<file path="config.mk">
export PLATFORM = asap7
export DESIGN_NAME = expand_key_iterative
export DESIGN_NICKNAME = d
export VERILOG_FILES = /design/src/rtl/expand_key_iterative_pkg.sv /design/src/rtl/expand_key_iterative_sub_word.sv /design/src/rtl/expand_key_iterative.sv
export SDC_FILE = /design/constraint.sdc
export NUM_CORES = 2
export LEC_CHECK = 0
export ABC_AREA = 1
export BUFFER_PORTS_ARGS = -buffer_cell BUFx2_ASAP7_75t_R
export CAP_MARGIN = 10
export CELL_PAD_IN_SITES_DETAIL_PLACEMENT = 0
export CELL_PAD_IN_SITES_GLOBAL_PLACEMENT = 1
export CORE_AREA = 0.8 0.8 33.2 33.4
export CORNER = TC
export CTS_CLUSTER_DIAMETER = 10
export DETAILED_ROUTE_END_ITERATION = 8
export DIE_AREA = 0 0 34 34.2
export HOLD_SLACK_MARGIN = 2.0
export PLACE_DENSITY_LB_ADDON = 0.1
export REMOVE_ABC_BUFFERS = 1
export SLEW_MARGIN = 5
export SYNTH_ARGS = -nofsm -noshare
export SYNTH_HDL_FRONTEND = slang
export SYNTH_SLANG_ARGS = --single-unit
</file>
<file path="constraint.sdc">
# times in ps, capacitances in fF
create_clock -name clock -period 1630 [get_ports clock]
set_clock_uncertainty 10 [all_clocks]
set_input_delay 326 -clock clock [delete_from_list [all_inputs] [get_ports clock]]
set_output_delay 326 -clock clock [all_outputs]
set_load 10 [all_outputs]
</file>
<file path="src/rtl/expand_key_iterative_pkg.sv">
// Shared AES key-schedule definitions: word/round-key types, Nk/Nr derivation,
// Rcon start value with its xtime update, FSM state type and the forward S-box.
package AESDefinitions;

  typedef logic [31:0]  word_t;
  typedef logic [127:0] roundKey_t;

  typedef enum logic [1:0] {
    S_IDLE,
    S_GEN,
    S_DRAIN
  } expand_state_t;

  localparam logic [7:0] RCON_INIT = 8'h01;

  localparam logic [7:0] SBOX [256] = '{
    8'h63, 8'h7c, 8'h77, 8'h7b, 8'hf2, 8'h6b, 8'h6f, 8'hc5, 8'h30, 8'h01, 8'h67, 8'h2b, 8'hfe, 8'hd7, 8'hab, 8'h76,
    8'hca, 8'h82, 8'hc9, 8'h7d, 8'hfa, 8'h59, 8'h47, 8'hf0, 8'had, 8'hd4, 8'ha2, 8'haf, 8'h9c, 8'ha4, 8'h72, 8'hc0,
    8'hb7, 8'hfd, 8'h93, 8'h26, 8'h36, 8'h3f, 8'hf7, 8'hcc, 8'h34, 8'ha5, 8'he5, 8'hf1, 8'h71, 8'hd8, 8'h31, 8'h15,
    8'h04, 8'hc7, 8'h23, 8'hc3, 8'h18, 8'h96, 8'h05, 8'h9a, 8'h07, 8'h12, 8'h80, 8'he2, 8'heb, 8'h27, 8'hb2, 8'h75,
    8'h09, 8'h83, 8'h2c, 8'h1a, 8'h1b, 8'h6e, 8'h5a, 8'ha0, 8'h52, 8'h3b, 8'hd6, 8'hb3, 8'h29, 8'he3, 8'h2f, 8'h84,
    8'h53, 8'hd1, 8'h00, 8'hed, 8'h20, 8'hfc, 8'hb1, 8'h5b, 8'h6a, 8'hcb, 8'hbe, 8'h39, 8'h4a, 8'h4c, 8'h58, 8'hcf,
    8'hd0, 8'hef, 8'haa, 8'hfb, 8'h43, 8'h4d, 8'h33, 8'h85, 8'h45, 8'hf9, 8'h02, 8'h7f, 8'h50, 8'h3c, 8'h9f, 8'ha8,
    8'h51, 8'ha3, 8'h40, 8'h8f, 8'h92, 8'h9d, 8'h38, 8'hf5, 8'hbc, 8'hb6, 8'hda, 8'h21, 8'h10, 8'hff, 8'hf3, 8'hd2,
    8'hcd, 8'h0c, 8'h13, 8'hec, 8'h5f, 8'h97, 8'h44, 8'h17, 8'hc4, 8'ha7, 8'h7e, 8'h3d, 8'h64, 8'h5d, 8'h19, 8'h73,
    8'h60, 8'h81, 8'h4f, 8'hdc, 8'h22, 8'h2a, 8'h90, 8'h88, 8'h46, 8'hee, 8'hb8, 8'h14, 8'hde, 8'h5e, 8'h0b, 8'hdb,
    8'he0, 8'h32, 8'h3a, 8'h0a, 8'h49, 8'h06, 8'h24, 8'h5c, 8'hc2, 8'hd3, 8'hac, 8'h62, 8'h91, 8'h95, 8'he4, 8'h79,
    8'he7, 8'hc8, 8'h37, 8'h6d, 8'h8d, 8'hd5, 8'h4e, 8'ha9, 8'h6c, 8'h56, 8'hf4, 8'hea, 8'h65, 8'h7a, 8'hae, 8'h08,
    8'hba, 8'h78, 8'h25, 8'h2e, 8'h1c, 8'ha6, 8'hb4, 8'hc6, 8'he8, 8'hdd, 8'h74, 8'h1f, 8'h4b, 8'hbd, 8'h8b, 8'h8a,
    8'h70, 8'h3e, 8'hb5, 8'h66, 8'h48, 8'h03, 8'hf6, 8'h0e, 8'h61, 8'h35, 8'h57, 8'hb9, 8'h86, 8'hc1, 8'h1d, 8'h9e,
    8'he1, 8'hf8, 8'h98, 8'h11, 8'h69, 8'hd9, 8'h8e, 8'h94, 8'h9b, 8'h1e, 8'h87, 8'he9, 8'hce, 8'h55, 8'h28, 8'hdf,
    8'h8c, 8'ha1, 8'h89, 8'h0d, 8'hbf, 8'he6, 8'h42, 8'h68, 8'h41, 8'h99, 8'h2d, 8'h0f, 8'hb0, 8'h54, 8'hbb, 8'h16
  };

  function automatic int unsigned nk_of(input int unsigned key_bits);
    return key_bits / 32;
  endfunction

  function automatic int unsigned nr_of(input int unsigned key_bits);
    return nk_of(key_bits) + 6;
  endfunction

  function automatic logic [7:0] xtime(input logic [7:0] b);
    return {b[6:0], 1'b0} ^ (b[7] ? 8'h1b : 8'h00);
  endfunction

endpackage

</file>
<file path="src/rtl/expand_key_iterative_sub_word.sv">
// SubWord: four parallel forward S-box lookups on one schedule word.
module sub_word
  import AESDefinitions::*;
(
  input  word_t word_i,
  output word_t word_o
);

  assign word_o = {SBOX[word_i[31:24]], SBOX[word_i[23:16]],
                   SBOX[word_i[15:8]],  SBOX[word_i[7:0]]};

endmodule

</file>
<file path="src/rtl/expand_key_iterative.sv">
// Iterative AES key schedule: one 32-bit word per cycle, round keys streamed out
// over valid/ready. Define EXPAND_KEY_STORE_EN to add a readable round-key store.
module expand_key_iterative
  import AESDefinitions::*;
#(
  parameter int unsigned KEY_BITS = 128
) (
  input  logic                clock,
  input  logic                resetN,
  input  logic                validInput,
  input  logic [KEY_BITS-1:0] key,
  output logic                ready,
  output logic [127:0]        roundKey,
  output logic [3:0]          roundIndex,
  output logic                roundKeyValid,
  input  logic                roundKeyReady,
`ifdef EXPAND_KEY_STORE_EN
  input  logic [3:0]          rdIndex,
  output logic [127:0]        rdKey,
  output logic                storeValid,
`endif
  output logic                busy,
  output logic                done
);

  localparam int unsigned NK        = nk_of(KEY_BITS);
  localparam int unsigned NR        = nr_of(KEY_BITS);
  localparam int unsigned LAST_WORD = 4 * (NR + 1) - 1;

  expand_state_t state_q;
  word_t         window_q [NK];
  word_t         buf_q    [4];
  logic [2:0]    bufCnt_q;
  logic [5:0]    wordIdx_q;
  logic [2:0]    modIdx_q;
  logic [7:0]    rcon_q;
  logic          ready_q, busy_q, done_q, valid_q;
  roundKey_t     roundKey_q;
  logic [3:0]    roundIndex_q;

  logic [255:0]  keyPad;
  word_t         lastWord, swIn, swOut, temp, newWord;
  roundKey_t     presentKey;
  logic          presentNow, stall;

  always_comb begin
    keyPad     = 256'(key) << (256 - KEY_BITS);
    lastWord   = window_q[NK-1];
    swIn       = (modIdx_q == 3'd0) ? {lastWord[23:0], lastWord[31:24]} : lastWord;
    temp       = lastWord;
    if (modIdx_q == 3'd0) begin
      temp = swOut ^ {rcon_q, 24'h0};
    end else if (NK == 8 && modIdx_q == 3'd4) begin
      temp = swOut;
    end
    newWord    = window_q[0] ^ temp;
    // A full buffer only occurs for 256-bit keys, where words 4..7 arrive at load
    // while round key 0 still occupies the output; it drains ahead of the new word.
    presentNow = (bufCnt_q >= 3'd3);
    presentKey = (bufCnt_q == 3'd4) ? {buf_q[0], buf_q[1], buf_q[2], buf_q[3]}
                                    : {buf_q[0], buf_q[1], buf_q[2], newWord};
    stall      = valid_q & ~roundKeyReady;
  end

  sub_word u_sub_word (
    .word_i (swIn),
    .word_o (swOut)
  );

`ifdef EXPAND_KEY_STORE_EN
  roundKey_t store_q [NR+1];
  logic      storeValid_q;

  assign rdKey      = (rdIndex <= 4'(NR)) ? store_q[rdIndex] : '0;
  assign storeValid = storeValid_q;
`endif

  always_ff @(posedge clock or negedge resetN) begin
    if (!resetN) begin
      state_q      <= S_IDLE;
      for (int unsigned i = 0; i < NK; i++) window_q[i] <= '0;
      for (int unsigned i = 0; i < 4; i++) buf_q[i] <= '0;
      bufCnt_q     <= '0;
      wordIdx_q    <= '0;
      modIdx_q     <= '0;
      rcon_q       <= '0;
      ready_q      <= 1'b1;
      busy_q       <= 1'b0;
      done_q       <= 1'b0;
      valid_q      <= 1'b0;
      roundKey_q   <= '0;
      roundIndex_q <= '0;
`ifdef EXPAND_KEY_STORE_EN
      for (int unsigned i = 0; i <= NR; i++) store_q[i] <= '0;
      storeValid_q <= 1'b0;
`endif
    end else begin
      done_q <= 1'b0;
      case (state_q)
        S_IDLE: begin
          if (validInput) begin
            for (int unsigned i = 0; i < NK; i++) window_q[i] <= keyPad[255-32*i -: 32];
            for (int unsigned i = 0; i < 4; i++) buf_q[i] <= keyPad[127-32*i -: 32];
            bufCnt_q     <= 3'(NK - 4);
            wordIdx_q    <= 6'(NK);
            modIdx_q     <= '0;
            rcon_q       <= RCON_INIT;
            roundKey_q   <= keyPad[255 -: 128];
            roundIndex_q <= '0;
            valid_q      <= 1'b1;
            ready_q      <= 1'b0;
            busy_q       <= 1'b1;
            state_q      <= S_GEN;
`ifdef EXPAND_KEY_STORE_EN
            store_q[0]   <= keyPad[255 -: 128];
            storeValid_q <= 1'b0;
`endif
          end
        end
        S_GEN: begin
          if (!stall) begin
            for (int unsigned i = 0; i + 1 < NK; i++) window_q[i] <= window_q[i+1];
            window_q[NK-1] <= newWord;
            wordIdx_q      <= wordIdx_q + 6'd1;
            modIdx_q       <= (modIdx_q == 3'(NK - 1)) ? 3'd0 : modIdx_q + 3'd1;
            if (modIdx_q == 3'd0) rcon_q <= xtime(rcon_q);
            valid_q <= 1'b0;
            if (presentNow) begin
              roundKey_q   <= presentKey;
              roundIndex_q <= roundIndex_q + 4'd1;
              valid_q      <= 1'b1;
`ifdef EXPAND_KEY_STORE_EN
              store_q[roundIndex_q + 4'd1] <= presentKey;
`endif
            end
            if (bufCnt_q == 3'd4) begin
              buf_q[0] <= newWord;
              bufCnt_q <= 3'd1;
            end else if (bufCnt_q == 3'd3) begin
              bufCnt_q <= 3'd0;
            end else begin
              buf_q[bufCnt_q[1:0]] <= newWord;
              bufCnt_q             <= bufCnt_q + 3'd1;
            end
            if (wordIdx_q == 6'(LAST_WORD)) state_q <= S_DRAIN;
          end
        end
        S_DRAIN: begin
          if (valid_q && roundKeyReady) begin
            valid_q <= 1'b0;
            done_q  <= 1'b1;
            ready_q <= 1'b1;
            busy_q  <= 1'b0;
            state_q <= S_IDLE;
`ifdef EXPAND_KEY_STORE_EN
            storeValid_q <= 1'b1;
`endif
          end
        end
        default: state_q <= S_IDLE;
      endcase
    end
  end

  assign ready         = ready_q;
  assign busy          = busy_q;
  assign done          = done_q;
  assign roundKeyValid = valid_q;
  assign roundKey      = roundKey_q;
  assign roundIndex    = roundIndex_q;

endmodule

</file>
==> results_dict.tcl <==
set metrics [dict create \
    die_y_um 34.20 \
    crit_path_start "modIdx_q[1]" \
    grt_setup_unrepaired "false" \
    syn_inst 4620 \
    detailedRoute.firstIterationViolations 1154 \
    ff_to_ff_end "buf_q[8]" \
    syn-cell-area_um2 549.9 \
    critical_path.startpoint_type "flip-flop" \
    cts_inserted_buffers 27 \
    vias 46210 \
    period_share 0.5658 \
    rr_startpoint "modIdx_q[1]" \
    drc 0 \
    layout.nets 5213 \
    core_area_mm2 0.001048 \
    achievable-frequency_mhz 1084 \
    h-tree-depth 1 \
    clock_tree_from_tritoncts "built" \
    drt-vias-per-instance 8.554 \
    worst_setup_hold_path_clk_slew_ps 18 \
    final_period_minus_worst_setup_slack_ps 922.3 \
    synth.ff_latch_count 414 \
    layout.core_utilization 0.5642 \
    worst_hold_path_type "flip-flop to flip-flop" \
    setup.worst_path.end_class "flip-flop" \
    antenna_cells 0 \
    synthesis.yosys.warnings 1 \
    layout_common_cells "684 x INVx1_ASAP7_75t_R, 571 x NAND2x1_ASAP7_75t_R, 530 x AOI21x1_ASAP7_75t_R" \
    post_cts_resized 0 \
    die_area_mm2 0.001163 \
    hold_path_startpoint "busy" \
    setup-violations-final 0 \
    floorplan.rows 120 \
    cts.root.buffer_cell "BUFx8_ASAP7_75t_R" \
    clk_path_buf_depth 3 \
    vias_in_the_first_global_route 39100 \
    mostFrequentLayoutCell "INVx1_ASAP7_75t_R" \
    final_design_area_no_fill_um2 591.3 \
    number_of_instances_on_the_worst_hold_path 1 \
    yosysSeqAreaShare 0.2854 \
    wl_per_cell_um 3.322 \
    clock_sinks 414 \
    grt_pass1_wl_um 25510 \
    layout-drive-gt1-share 0.1335 \
    synth_cell_types 38 \
    hpwl_um 12910 \
    fp.dieW_um 34 \
    critPathMaxFanout 58 \
    outcome "completed" \
    holdBufCountCts 0 \
    post_cts_setup_buffers 0 \
    syn_to_final_growth_pct 7.524 \
    maxSlewViolCount 0 \
    ys_dominant_reg_cell "DFFASRHQNx1_ASAP7_75t_R" \
    largest_net_degree_at_the_start_of_global_routing 93 \
    routabilityCongestion 0.6832 \
    max_slew.worst_pin.slew_ps 280.6 \
    timing.critical_path.arrival_ps 986 \
    io_buffers 267 \
    timing.slew.headroom 0.1231 \
    reg2reg_path_depth 19 \
    wl_um 17950 \
    grt-ovfl-total 0 \
    top_level_ports 268 \
    max_cap_violations 0 \
    ant_nets 0 \
    globalRouteTotalUtil 0.1792 \
    holdPathEnd "busy" \
    setup.worst_path.class "flip-flop to flip-flop" \
    ff_to_ff_setup_slack_ps 708 \
    critical_path_required_ps 1694 \
    drt_pass_1_iters 5 \
    mean_instance_size_in_the_synthesized_netlist_um2 0.1190 \
    asyncSetResetFlopFracSynth 1.000 \
    postPlaceCellArea_um2 578.9 \
    worst_skew_pair.late_latency_ps 109 \
    finalHoldViolCount 0 \
    initial_utilization 0.5247 \
]
==> routing by layer <==
metal  GRT usage  routed length (µm)  vias to the layer above
M3        0.3600                8676                     4207
M7             0                   0                        -
M4       0.06463                2716                      426
M6             0                   4                        2
M5       0.02727                 437                        8
M2        0.4257                6113                    25660
M1             -                   -                    15900
==> metrics by stage <==
step                TNS [ps]  cells  setup slack [ps]  hold slack, ps
floorplan            -263299   4714             -1149           45.23
finish                     0   5402             707.7           47.27
global route               0   5402             690.4           49.03
global placement           0   5352             714.4           47.65
CTS                        0   5402             737.3           45.09
detailed placement         0   5353             705.4           47.62
==> critical path, cell delays in order, from the launching register on <==
cell and delay, ps:
DFFASRHQNx1_ASAP7_75t_R 66, INVx1_ASAP7_75t_R 71, NOR2x2_ASAP7_75t_R 86, BUFx3_ASAP7_75t_R 63, AO21x2_ASAP7_75t_R 41, BUFx3_ASAP7_75t_R 67
INVx2_ASAP7_75t_R 92, BUFx3_ASAP7_75t_R 82, NAND2x1_ASAP7_75t_R 35, INVx1_ASAP7_75t_R 28, OAI22x1_ASAP7_75t_R 19, OAI21x1_ASAP7_75t_R 13
AOI21x1_ASAP7_75t_R 15, NOR2x1_ASAP7_75t_R 19, OAI21x1_ASAP7_75t_R 17, INVx1_ASAP7_75t_R 18, OAI21x1_ASAP7_75t_R 12, AOI21x1_ASAP7_75t_R 26
INVx1_ASAP7_75t_R 30, OAI22x1_ASAP7_75t_R 17
==> how the worst max path moves through the flow <==
stage / to / slack (ps) / cells after the start
2_1_floorplan: roundIndex[3] / -1149 / 9
3_3_place_gp: roundKey[16] / 714 / 11
3_5_place_dp: roundKey[16] / 705 / 11
4_1_cts: buf_q[8] / 737 / 19
5_1_grt: buf_q[109] / 690 / 18
6_report: buf_q[8] / 708 / 19
==> registers in the layout, indices dropped and copies added (netlist names) <==
signal         cells
buf_q            128
roundKey         128
window_q          96
lastWord          32
rcon_q             8
wordIdx_q          6
roundIndex         4
bufCnt_q           3
modIdx_q           3
state_q            2
busy               1
done               1
ready              1
roundKeyValid      1
==> cell families after synthesis <==
family                    Yosys count  synth area share
AOI/OAI and AO/OA                1808            0.3823
xor gates and xnor gates            4          0.001167
buffers and inverters            1024            0.1010
DFF                               414            0.2854
other                               1        0.00007954
and+or+nand+nor                  1369            0.2301
==> Yosys cell counts, drive strengths merged, types with 80 or more instances <==
| master | number | area [µm²] |
|---|---|---|
| NOR2 | 450 | 39.66 |
| AND2 | 110 | 9.623 |
| DFFASRHQN | 414 | 156.9 |
| OAI21 | 526 | 61.35 |
| INV | 705 | 30.98 |
| OAI22 | 80 | 11.66 |
| NAND2 | 577 | 50.83 |
| OA21 | 114 | 11.63 |
| AO21 | 290 | 25.38 |
| BUF | 319 | 24.54 |
| AND3 | 117 | 10.24 |
| AOI21 | 530 | 61.82 |
| AO221 | 152 | 22.16 |
==> final cells by class <==
class,count,area (µm²)
fillers,6148,456.7
well taps,301,8.777
repair buffers,338,26.42
inverters,705,31.24
clock buffers,34,9.564
multi-input cells,3181,337.4
tie cells,414,18.11
clock inverters,15,2.814
flip-flops and latches,414,156.9
Power is left out: the tool's default activity adds up to more than one toggle a clock period on the data nets, which glitch-free logic cannot reach.
